### config.mk
export PLATFORM = ihp-sg13g2
export DESIGN_NAME = uart_rx
export DESIGN_NICKNAME = d
export VERILOG_FILES = /design/src/rtl/uart_rx.sv
export SDC_FILE = /design/constraint.sdc
export NUM_CORES = 1
export LEC_CHECK = 0
export BUFFER_PORTS_ARGS = -buffer_cell sg13g2_buf_2
export CORE_MARGIN = 24
export CORE_UTILIZATION = 50
export CTS_CLUSTER_DIAMETER = 120
export DETAILED_ROUTE_END_ITERATION = 8
export PLACE_DENSITY = 0.75
export SLEW_MARGIN = 30
export SYNTH_ARGS = -nofsm -noshare
export SYNTH_HDL_FRONTEND = slang
export SYNTH_SLANG_ARGS = --single-unit
### constraint.sdc
create_clock -name clk -period 1.1 [get_ports clk]
set_clock_uncertainty 0.05 [all_clocks]
set_input_delay 0.22 -clock clk [delete_from_list [all_inputs] [get_ports clk]]
set_output_delay 0.22 -clock clk [all_outputs]
set_load 0.1 [all_outputs]
### src/rtl/uart_rx.sv
// 8-N-1 UART receiver with 2-flop input synchroniser and centre sampling.
// Define UART_RX_PARITY_EN for 8-E-1 framing with a parity_err output.
module uart_rx #(
    parameter int unsigned CLKS_PER_BIT = 5208
) (
    input  logic       clk,
    input  logic       reset,
    input  logic       rx,
    output logic [7:0] data,
    output logic       valid,
    output logic       frame_err,
`ifdef UART_RX_PARITY_EN
    output logic       parity_err,
`endif
    output logic       busy
);

    localparam int unsigned HALF = CLKS_PER_BIT / 2;
    localparam int unsigned CW   = $clog2(CLKS_PER_BIT);
    localparam logic [CW-1:0] HALF_LAST = CW'(HALF - 1);
    localparam logic [CW-1:0] BIT_LAST  = CW'(CLKS_PER_BIT - 1);

    typedef enum logic [2:0] {
        ST_IDLE,
        ST_START,
        ST_DATA,
`ifdef UART_RX_PARITY_EN
        ST_PARITY,
`endif
        ST_STOP,
        ST_BREAK
    } state_t;

    state_t        state;
    logic          rx_meta;
    logic          rxs;
    logic [CW-1:0] cnt;
    logic [2:0]    bit_idx;
    logic [7:0]    shift;
`ifdef UART_RX_PARITY_EN
    logic          par_bad;
`endif

    always_ff @(posedge clk) begin
        if (reset) begin
            rx_meta <= 1'b1;
            rxs     <= 1'b1;
        end else begin
            rx_meta <= rx;
            rxs     <= rx_meta;
        end
    end

    assign busy = (state != ST_IDLE);

    always_ff @(posedge clk) begin
        if (reset) begin
            state      <= ST_IDLE;
            cnt        <= '0;
            bit_idx    <= '0;
            shift      <= '0;
            data       <= '0;
            valid      <= 1'b0;
            frame_err  <= 1'b0;
`ifdef UART_RX_PARITY_EN
            parity_err <= 1'b0;
            par_bad    <= 1'b0;
`endif
        end else begin
            valid      <= 1'b0;
            frame_err  <= 1'b0;
`ifdef UART_RX_PARITY_EN
            parity_err <= 1'b0;
`endif
            case (state)
                ST_IDLE: begin
                    cnt <= '0;
                    if (!rxs)
                        state <= ST_START;
                end
                ST_START: begin
                    if (cnt == HALF_LAST) begin
                        cnt     <= '0;
                        bit_idx <= '0;
`ifdef UART_RX_PARITY_EN
                        par_bad <= 1'b0;
`endif
                        state   <= rxs ? ST_IDLE : ST_DATA;
                    end else begin
                        cnt <= cnt + 1'b1;
                    end
                end
                ST_DATA: begin
                    if (cnt == BIT_LAST) begin
                        cnt     <= '0;
                        shift   <= {rxs, shift[7:1]};
                        bit_idx <= bit_idx + 1'b1;
                        if (bit_idx == 3'd7) begin
`ifdef UART_RX_PARITY_EN
                            state <= ST_PARITY;
`else
                            state <= ST_STOP;
`endif
                        end
                    end else begin
                        cnt <= cnt + 1'b1;
                    end
                end
`ifdef UART_RX_PARITY_EN
                ST_PARITY: begin
                    if (cnt == BIT_LAST) begin
                        cnt     <= '0;
                        // even parity: data plus parity bit must hold an even count of ones
                        par_bad <= ^{shift, rxs};
                        state   <= ST_STOP;
                    end else begin
                        cnt <= cnt + 1'b1;
                    end
                end
`endif
                ST_STOP: begin
                    if (cnt == BIT_LAST) begin
                        cnt <= '0;
                        if (!rxs) begin
                            frame_err <= 1'b1;
                            state     <= ST_BREAK;
                        end else begin
                            state <= ST_IDLE;
`ifdef UART_RX_PARITY_EN
                            if (par_bad) begin
                                parity_err <= 1'b1;
                            end else begin
                                data  <= shift;
                                valid <= 1'b1;
                            end
`else
                            data  <= shift;
                            valid <= 1'b1;
`endif
                        end
                    end else begin
                        cnt <= cnt + 1'b1;
                    end
                end
                ST_BREAK: begin
                    // a line held low must go high before another start can be seen
                    cnt <= '0;
                    if (rxs)
                        state <= ST_IDLE;
                end
                default: begin
                    cnt   <= '0;
                    state <= ST_IDLE;
                end
            endcase
        end
    end

endmodule

==> results of run 1 <==
-- worst paths after layout --
kind | from | to | slack [ns]
worst max register to register | cnt[4]$_SDFF_PP0_ | data[1]$_SDFFE_PP0P_ | -0.16
worst min register to register | rx_meta$_SDFF_PP1_ | rxs$_SDFF_PP1_ | 0.24
worst min-delay path | rx | rx_meta$_SDFF_PP1_ | 0.11
worst max-delay path | cnt[4]$_SDFF_PP0_ | data[1]$_SDFFE_PP0P_ | -0.16
-- area by class of cell --
class / count / area [µm²]
clock buffers: 15 / 174
clock inverters: 1 / 5.44
fillers: 306 / 1800
inverters: 4 / 21.8
multi-input cells: 138 / 1530
flip-flops and latches: 39 / 1930
tie cells: 39 / 283
repair buffers: 83 / 802
-- power by group --
part	switching, mW	internal (mW)	total [mW]
Clock	0.336	0.364	0.700
Combinational	0.0446	0.0188	0.0635
Sequential	0.00208	1.91	1.92
Total	0.383	2.30	2.68
-- cells in the mapped netlist (4+ instances only) --
cell / count / share of area
nand3_1: 5 / 0.013
a21oi_1: 14 / 0.037
nand2_1: 16 / 0.034
inv_1: 4 / 0.0064
nor2b_1: 9 / 0.024
xnor2_1: 7 / 0.030
dfrbpq_1: 39 / 0.56
mux2_1: 8 / 0.042
nand2b_1: 15 / 0.040
nand4_1: 7 / 0.022
xor2_1: 6 / 0.025
nor2_1: 22 / 0.047
nor3_1: 6 / 0.016
o21ai_1: 5 / 0.013
-- routing by layer --
metal | vias to the layer above | routed length [µm] | track usage
Metal4 | 0 | 245 | 0
Metal5 | - | 0 | 0
Metal2 | 749 | 3450 | 0.132
Metal1 | 892 | - | -
Metal3 | 49 | 2610 | 0.0774
-- state kept, by name, summed over array words and instances (netlist names) --
name,flops
valid,1
state,3
rx_meta,1
cnt,13
bit_idx,3
shift,8
data,8
rxs,1
frame_err,1
-- metrics by stage --
| stage | utilization | hold slack (ns) | setup WS, ns |
|---|---|---|---|
| 2_1_floorplan | - | 0.216 | -0.0259 |
| 3_3_place_gp | 0.630 | 0.220 | -0.0862 |
| 3_5_place_dp | 0.630 | 0.224 | -0.114 |
| 4_1_cts | 0.688 | 0.100 | -0.0987 |
| 5_1_grt | 0.725 | 0.0942 | -0.234 |
| 6_report | 0.725 | 0.108 | -0.161 |
-- cells by family after synthesis --
| logic type | share of synthesized area |
|---|---|
| simple gates | 0.254 |
| other cells | 0.00212 |
| compound gates | 0.0573 |
| xor+xnor | 0.0552 |
| buf+inv | 0.0308 |
| flops | 0.559 |
| mux | 0.0424 |
-- worst register-to-register path, stage delays in order, from the launching register on --
cell	delay, ns
dfrbpq_2	0.21
nand4_1	0.19
nor2_2	0.14
nand4_1	0.17
buf_4	0.15
mux2_1	0.14
nor2b_2	0.10
-- placed cells by master, fill, tap and decap left out, types with 2 or more instances in the layout --
cell      Yosys  layout
a21oi_1      14      10
a21oi_2       0       4
buf_1         3      49
buf_2         0      30
buf_4         1      11
buf_8         2       8
dfrbpq_1     39      27
dfrbpq_2      0      12
inv_1         4       5
mux2_1        8       8
nand2_1      16      11
nand2_2       0       5
nand2b_1     15      14
nand3_1       5       5
nand3b_1      2       2
nand4_1       7       7
nor2_1       22      12
nor2_2        0      10
nor2b_1       9       5
nor2b_2       0       4
nor3_1        6       5
nor4_2        1       4
o21ai_1       5       5
or2_1         3       3
or3_1         3       3
tiehi         1      39
xnor2_1       7       7
xor2_1        6       6
-- repair_timing --
action	in CTS	in global routing
gates resized for setup	31	31
pin swaps	17	13
endpoints found under the setup margin	34	35
setup buffers	11	12
==> impl_metrics.yaml, run 1 <==
grt:
  grt_pass1_vias: 1667
  antenna_found_initial: 0
  grt_max_degree: 9
  grt_pass1_wl_um: 9900
  grt_overflow: 0
  grt_usage: 0.0507
synthesis:
  netlist_area_mm2: 0.00342
  ys_ff_latch: 39
  synth.distinct_cells: 29
  ys_dominant_reg_cell: "dfrbpq_1"
  ys_warn_count: 1
  syn_inst: 188
  syn_area_per_cell_um2: 18.2
  ys_seq_area_frac: 0.559
outcome:
  violations: "setup timing"
  status: "complete, but fails checks"
die:
  die_area_mm2: 0.0171
  num_tap_cells: 0
  rows: 21
  die_height_um: 131
  io-pin-count: 14
  die_w_um: 131
  core_region_area_mm2: 0.00655
  start_util: 0.522
final_layout:
  drive_gt1_frac: 0.285
  area_growth_syn_to_layout_pct: 38.9
  final_cell_area_mm2: 0.00475
  antennaDiodeCount: 0
  final_cells: 319
  nNetsFinal: 317
sta:
  finalSetupViolCount: 33
  fmax_mhz: 793
  worst_slack_ns: -0.161
  final.setup.tns_ns: -3.56
  finalHoldViolations: 0
  drv_fanout: 0
  worst_slew_pin_slew_ns: 0.216
  slew_violations: 0
  fin_crit_sh: 1.15
  finalCriticalPeriod_ns: 1.26
  maxSlewHeadroom: 0.914
  rsz0062_at_grt: "yes"
route:
  routed_wl_um: 6300
  dr_total_vias: 1690
  antenna_left: 0
  drc: 0
  via_per_inst: 5.30
  drt_iter0_drc: 133
  wl_per_cell_um: 19.8
  drtPass1Iterations: 4
worst_setup_path:
  max_stage_delay_ns: 0.21
  cp.required_ns: 1.15
  crit_arrival_ns: 1.31
  crit_top_cell: "nand4_1"
  endpoint_kind: "flop"
  cp_top_family: "simple AND/OR/NAND/NOR gates"
  crit_chain: "nand4_1, nor2_2, nand4_1, buf_4, mux2_1, nor2b_2"
  worst-path-buf-inv: 1
  crit_slowest_cell: "dfrbpq_2"
  crit_type: "reg2reg"
  cp_max_fo: 8
  startpoint_type: "flop"
  worstRegToRegCells: 6
  critical_path_cell_count: 6
placed_design:
  place_area_mm2: 0.00413
  place.gp.congestion: 0.473
  dp_hpwl_um: 4270
  portBuffers: 13
  post-place-cells: 281
clock_network:
  numClockSinks: 39
  root_buffer: "buf_4"
  htree_levels: 3
  clk_latency_ns: 0.23
  clock_path_buffers: 2
  cts.clk_slew.worst_paths_ns: 0.04
  cts_tree: "built"
  cts-buffers-inserted: 9
  hold_buffers: 0
worst_hold_path:
  hp-class: "in2reg"
  holdPathStages: 2
power_and_ir_drop:
  finalPower_mw: 2.68
  leakagePower_nw: 140
  power-per-cell-area_mw_per_mm2: 564
  peakVddDrop_uv: 4950
run:
  maxCapViolCount: 0
(Power assumes the default switching activity.)
==> inputs of run 2 (changes only) <==
--- a/config.mk
+++ b/config.mk
@@ -8,9 +8,11 @@
 export BUFFER_PORTS_ARGS = -buffer_cell sg13g2_buf_2
 export CORE_MARGIN = 24
 export CORE_UTILIZATION = 50
+export CTS_BUF_LIST = sg13g2_buf_16
 export CTS_CLUSTER_DIAMETER = 120
 export DETAILED_ROUTE_END_ITERATION = 8
-export PLACE_DENSITY = 0.75
+export HOLD_SLACK_MARGIN = 0.02
+export PLACE_DENSITY = 0.72
 export SLEW_MARGIN = 30
 export SYNTH_ARGS = -nofsm -noshare
 export SYNTH_HDL_FRONTEND = slang
==> constraint.sdc (replaced) <==
create_clock -name clk -period 1.45 [get_ports clk]
set_clock_uncertainty 0.05 [all_clocks]
set_input_delay 0.29 -clock clk [delete_from_list [all_inputs] [get_ports clk]]
set_output_delay 0.29 -clock clk [all_outputs]
set_load 0.1 [all_outputs]
==> impl_metrics.yaml, run 2 (same netlist as run 1, synthesis figures left out) <==
sta:
  slew_violations: 0
  finalCriticalPeriod_ns: 1.31
  drv_fanout: 0
  maxSlewHeadroom: 0.909
  finalSetupViolCount: 0
  fin_crit_sh: 0.902
  hold_slack_ns: 0.230
  finalHoldViolations: 0
  worst_slack_ns: 0.143
  fmax_mhz: 765
  rsz0062_at_grt: "no"
  final.setup.tns_ns: 0
  worst_slew_pin_slew_ns: 0.227
final_layout:
  final_cells: 264
  area_growth_syn_to_layout_pct: 25.9
  top_regs: "cnt: 13 flops, data: 8 flops, shift: 8 flops"
  final_util: 0.657
  nNetsFinal: 268
  largest_register_ffs: 13
  antennaDiodeCount: 0
  fillers: 337
  top_register: "cnt"
  layout_common_cells: "dfrbpq_1, tiehi, nor2_1"
  drive_gt1_frac: 0.0985
worst_setup_path:
  crit_type: "reg2reg"
  setup.worst_path.end: "data[0]$_SDFFE_PP0P_"
  startpoint_type: "flop"
  worstRegToRegCells: 6
  crit_start: "cnt[11]$_SDFF_PP0_"
  cp_max_fo: 8
  crit_arrival_ns: 1.29
  r2r-end: "data[0]$_SDFFE_PP0P_"
  r2r_start: "cnt[11]$_SDFF_PP0_"
  regToRegSetupSlack_ns: 0.14
  endpoint_kind: "flop"
  cp.required_ns: 1.43
grt:
  grt_max_degree: 9
  grt_usage: 0.0412
  grt_pass1_wl_um: 8090
  grt_pass1_vias: 1368
  grt_overflow: 0
  antenna_found_initial: 0
clock_network:
  cts_tree: "built"
  root_buffer: "buf_16"
  clock_path_buffers: 2
  cts-buffers-inserted: 9
  clk_latency_ns: 0.16
  cts.clk_slew.worst_paths_ns: 0.02
  numClockSinks: 39
  htree_levels: 3
power_and_ir_drop:
  power-per-cell-area_mw_per_mm2: 635
  peakVddDrop_uv: 15200
  leakagePower_nw: 163
route:
  routed_wl_um: 4840
  dr_total_vias: 1327
  wirelength_metal2_um: 2750
  drtPass1Iterations: 4
  wl_metal3_um: 2090
  drc: 0
  wl_metal4_um: 5
  drt_iter0_drc: 44
  via_per_inst: 5.03
  antenna_left: 0
  wl_per_cell_um: 18.3
die:
  num_tap_cells: 0
  io-pin-count: 14
  die_height_um: 131
  rows: 21
  core_region_area_mm2: 0.00655
  die_area_mm2: 0.0171
  start_util: 0.522
  die_w_um: 131
placed_design:
  post-place-cells: 251
  dp_slack_ns: 0.0895
  dp_hpwl_um: 3780
  place.gp.congestion: 0.472
  portBuffers: 13
worst_hold_path:
  hp-class: "reg2reg"
run:
  maxCapViolCount: 0
outcome:
  status: "finished clean"
-- run 2: power by group --
group	switching, mW	internal [mW]	total (mW)
Sequential	0.00236	1.46	1.46
Clock	0.336	0.902	1.24
Combinational	0.0276	0.00788	0.0355
-- run 2: worst max-delay path: stages (launching register included) --
cell and delay (ns):
dfrbpq_1 0.20, nand2b_1 0.11, nor4_2 0.22, nand4_1 0.22
buf_4 0.15, mux2_1 0.14, nor2b_1 0.10
-- run 2: layer usage --
layer	track usage	vias to the layer above	share of wire
Metal5	0	-	0
Metal3	0.0639	2	0.43
Metal2	0.106	541	0.57
Metal4	0	0	0.0010
Metal1	-	784	-
-- run 2: worst min path at each step --
stage / start / end / depth (start not counted)
2_1_floorplan: rx_meta$_SDFF_PP1_ / rxs$_SDFF_PP1_ / 1
3_3_place_gp: rx_meta$_SDFF_PP1_ / rxs$_SDFF_PP1_ / 1
3_5_place_dp: rx_meta$_SDFF_PP1_ / rxs$_SDFF_PP1_ / 1
4_1_cts: rx_meta$_SDFF_PP1_ / rxs$_SDFF_PP1_ / 1
5_1_grt: rx / rx_meta$_SDFF_PP1_ / 2
6_report: rx_meta$_SDFF_PP1_ / rxs$_SDFF_PP1_ / 1
-- run 2: layout make-up --
type,instances,area [µm²],share of cell area
Timing Repair Buffer,34,278,0.0644
Inverter,4,21.8,0.00505
Clock inverter,1,5.44,0.00126
Tie cell,39,283,0.0657
Sequential cell,39,1910,0.444
Clock buffer,9,408,0.0948
Multi-Input combinational cell,138,1400,0.325
-- run 2: what timing repair did --
item	4_1_cts	5_1_grt
hold buffers	0	0
gates resized for setup	0	2
endpoints found under the hold margin	0	0
setup buffers	0	3
setup endpoints to repair	0	6
-- run 2: stage by stage --
stage | power (mW) | area (µm²)
after floorplan | 1.50 | 3700
after global routing | 2.81 | 4310
after CTS | 2.75 | 4280
after detailed placement | 1.51 | 3860
after global placement | 1.51 | 3860
final | 2.73 | 4310
==> inputs of run 3 (changes only) <==
--- a/config.mk
+++ b/config.mk
@@ -5,14 +5,14 @@
 export SDC_FILE = /design/constraint.sdc
 export NUM_CORES = 1
 export LEC_CHECK = 0
-export BUFFER_PORTS_ARGS = -buffer_cell sg13g2_buf_2
 export CORE_MARGIN = 24
 export CORE_UTILIZATION = 50
 export CTS_BUF_LIST = sg13g2_buf_16
 export CTS_CLUSTER_DIAMETER = 120
 export DETAILED_ROUTE_END_ITERATION = 8
+export DONT_BUFFER_PORTS = 1
 export HOLD_SLACK_MARGIN = 0.02
-export PLACE_DENSITY = 0.72
+export PLACE_DENSITY = 0.7
 export SLEW_MARGIN = 30
 export SYNTH_ARGS = -nofsm -noshare
 export SYNTH_HDL_FRONTEND = slang
==> impl_metrics.yaml, run 3 (same netlist as run 1, synthesis figures left out) <==
outcome:
  status: "finished clean"
sta:
  finalHoldViolations: 0
  slew_violations: 0
  fmax_mhz: 795
  final.setup.tns_ns: 0
  maxSlewHeadroom: 0.834
  fin_crit_sh: 0.868
  finalSetupViolCount: 0
  finalCriticalPeriod_ns: 1.26
  worst_slew_pin_slew_ns: 0.416
  drv_fanout: 0
  rsz0062_at_grt: "no"
clock_network:
  root_buffer: "buf_16"
  htree_levels: 3
  cts.clk_slew.worst_paths_ns: 0.02
  clk_latency_ns: 0.16
  clock_path_buffers: 2
  numClockSinks: 39
  cts_tree: "built"
  hold_buffers: 0
  cts-buffers-inserted: 9
route:
  wl_per_cell_um: 19.0
  dr_total_vias: 1352
  drtPass1Iterations: 4
  drt_iter0_drc: 51
  routed_wl_um: 4780
  antenna_left: 0
  drc: 0
  via_per_inst: 5.37
power_and_ir_drop:
  leakagePower_nw: 167
  finalPower_mw: 2.73
  peakVddDrop_uv: 3790
  power-per-cell-area_mw_per_mm2: 648
grt:
  grt_pass1_vias: 1406
  grt_overflow: 0
  grt_usage: 0.0418
  antenna_found_initial: 0
  grt_pass1_wl_um: 8150
  grt_max_degree: 29
final_layout:
  seq_area_mm2: 0.00191
  nNetsFinal: 256
  multi_input_area_mm2: 0.00140
  final_cell_area_mm2: 0.00421
  fillers: 333
  antennaDiodeCount: 0
  drive_gt1_frac: 0.0952
  top_regs: "cnt: 13 flops, data: 8 flops, shift: 8 flops"
  largest_register_ffs: 13
  area_growth_syn_to_layout_pct: 23.1
  layout_common_cells: "dfrbpq_1, tiehi, nor2_1"
  top_register: "cnt"
die:
  die_w_um: 131
  rows: 21
  die_area_mm2: 0.0171
  start_util: 0.522
  io-pin-count: 14
  die_height_um: 131
  core_region_area_mm2: 0.00655
  num_tap_cells: 0
placed_design:
  dp_hpwl_um: 3510
  portBuffers: 0
  place_area_mm2: 0.00377
  place.gp.congestion: 0.474
worst_setup_path:
  worst-path-buf-inv: 1
  crit_arrival_ns: 1.24
  max_stage_delay_ns: 0.23
  crit_chain: "nand4_1, nor2_2, and4_2, buf_2, nand3_1, a21oi_1"
  cp_top_family: "simple AND/OR/NAND/NOR gates"
  crit_slowest_cell: "dfrbpq_1"
  crit_type: "reg2reg"
  endpoint_kind: "flop"
  startpoint_type: "flop"
  cp.required_ns: 1.43
  cp_max_fo: 6
worst_hold_path:
  hp-class: "in2reg"
run:
  maxCapViolCount: 0
[run 3: changes by cell type in the layout (fill, tap and decap cells not counted), sizes merged]
cell,before,now
buf,43,31
[run 3: worst paths after layout]
kind | start | to | slack, ns | cells past startpoint
max | cnt[0]$_SDFF_PP0_ | bit_idx[1]$_SDFFE_PP0P_ | 0.19 | 6
min | reset | state[0]$_SDFFE_PP0P_ | 0.14 | 1
max reg2reg | cnt[0]$_SDFF_PP0_ | bit_idx[1]$_SDFFE_PP0P_ | 0.19 | 6
min reg2reg | rx_meta$_SDFF_PP1_ | rxs$_SDFF_PP1_ | 0.24 | 1
[run 3: final cells by class]
| class | count | area share |
|---|---|---|
| sequential | 39 | 0.454 |
| multi-input combinational | 138 | 0.333 |
| clock inverter | 1 | 0.00129 |
| clock buffer | 9 | 0.0969 |
| tie | 39 | 0.0672 |
| timing repair buffer | 22 | 0.0431 |
| inverter | 4 | 0.00517 |
[run 3: power breakdown]
part | switching (mW) | total, mW | internal, mW
combinational | 0.0205 | 0.0253 | 0.00473
sequential | 0.00313 | 1.46 | 1.46
clock | 0.341 | 1.24 | 0.902
[run 3: metal layers]
layer / GRT usage / vias to the layer above / wire, µm
Metal5: 0 / - / 0
Metal2: 0.104 / 577 / 2650
Metal4: 0 / 0 / 40
Metal3: 0.0674 / 14 / 2090
Metal1: - / 761 / -
[run 3: through the flow]
stage	hold slack, ns	setup slack [ns]	utilization	instances
after floorplan	0.216	0.279	-	226
final	0.135	0.192	0.643	252
after global placement	0.230	0.120	0.576	240
after detailed placement	0.235	0.0685	0.576	240
after CTS	0.136	0.0589	0.639	250
after global routing	0.129	0.0359	0.643	252
[run 3: what timing repair did]
item                                   in CTS  in global routing
setup buffers                               0                  2
endpoints found under the hold margin       0                  0
resized for setup                           0                  3
setup endpoints to repair                   0                 12
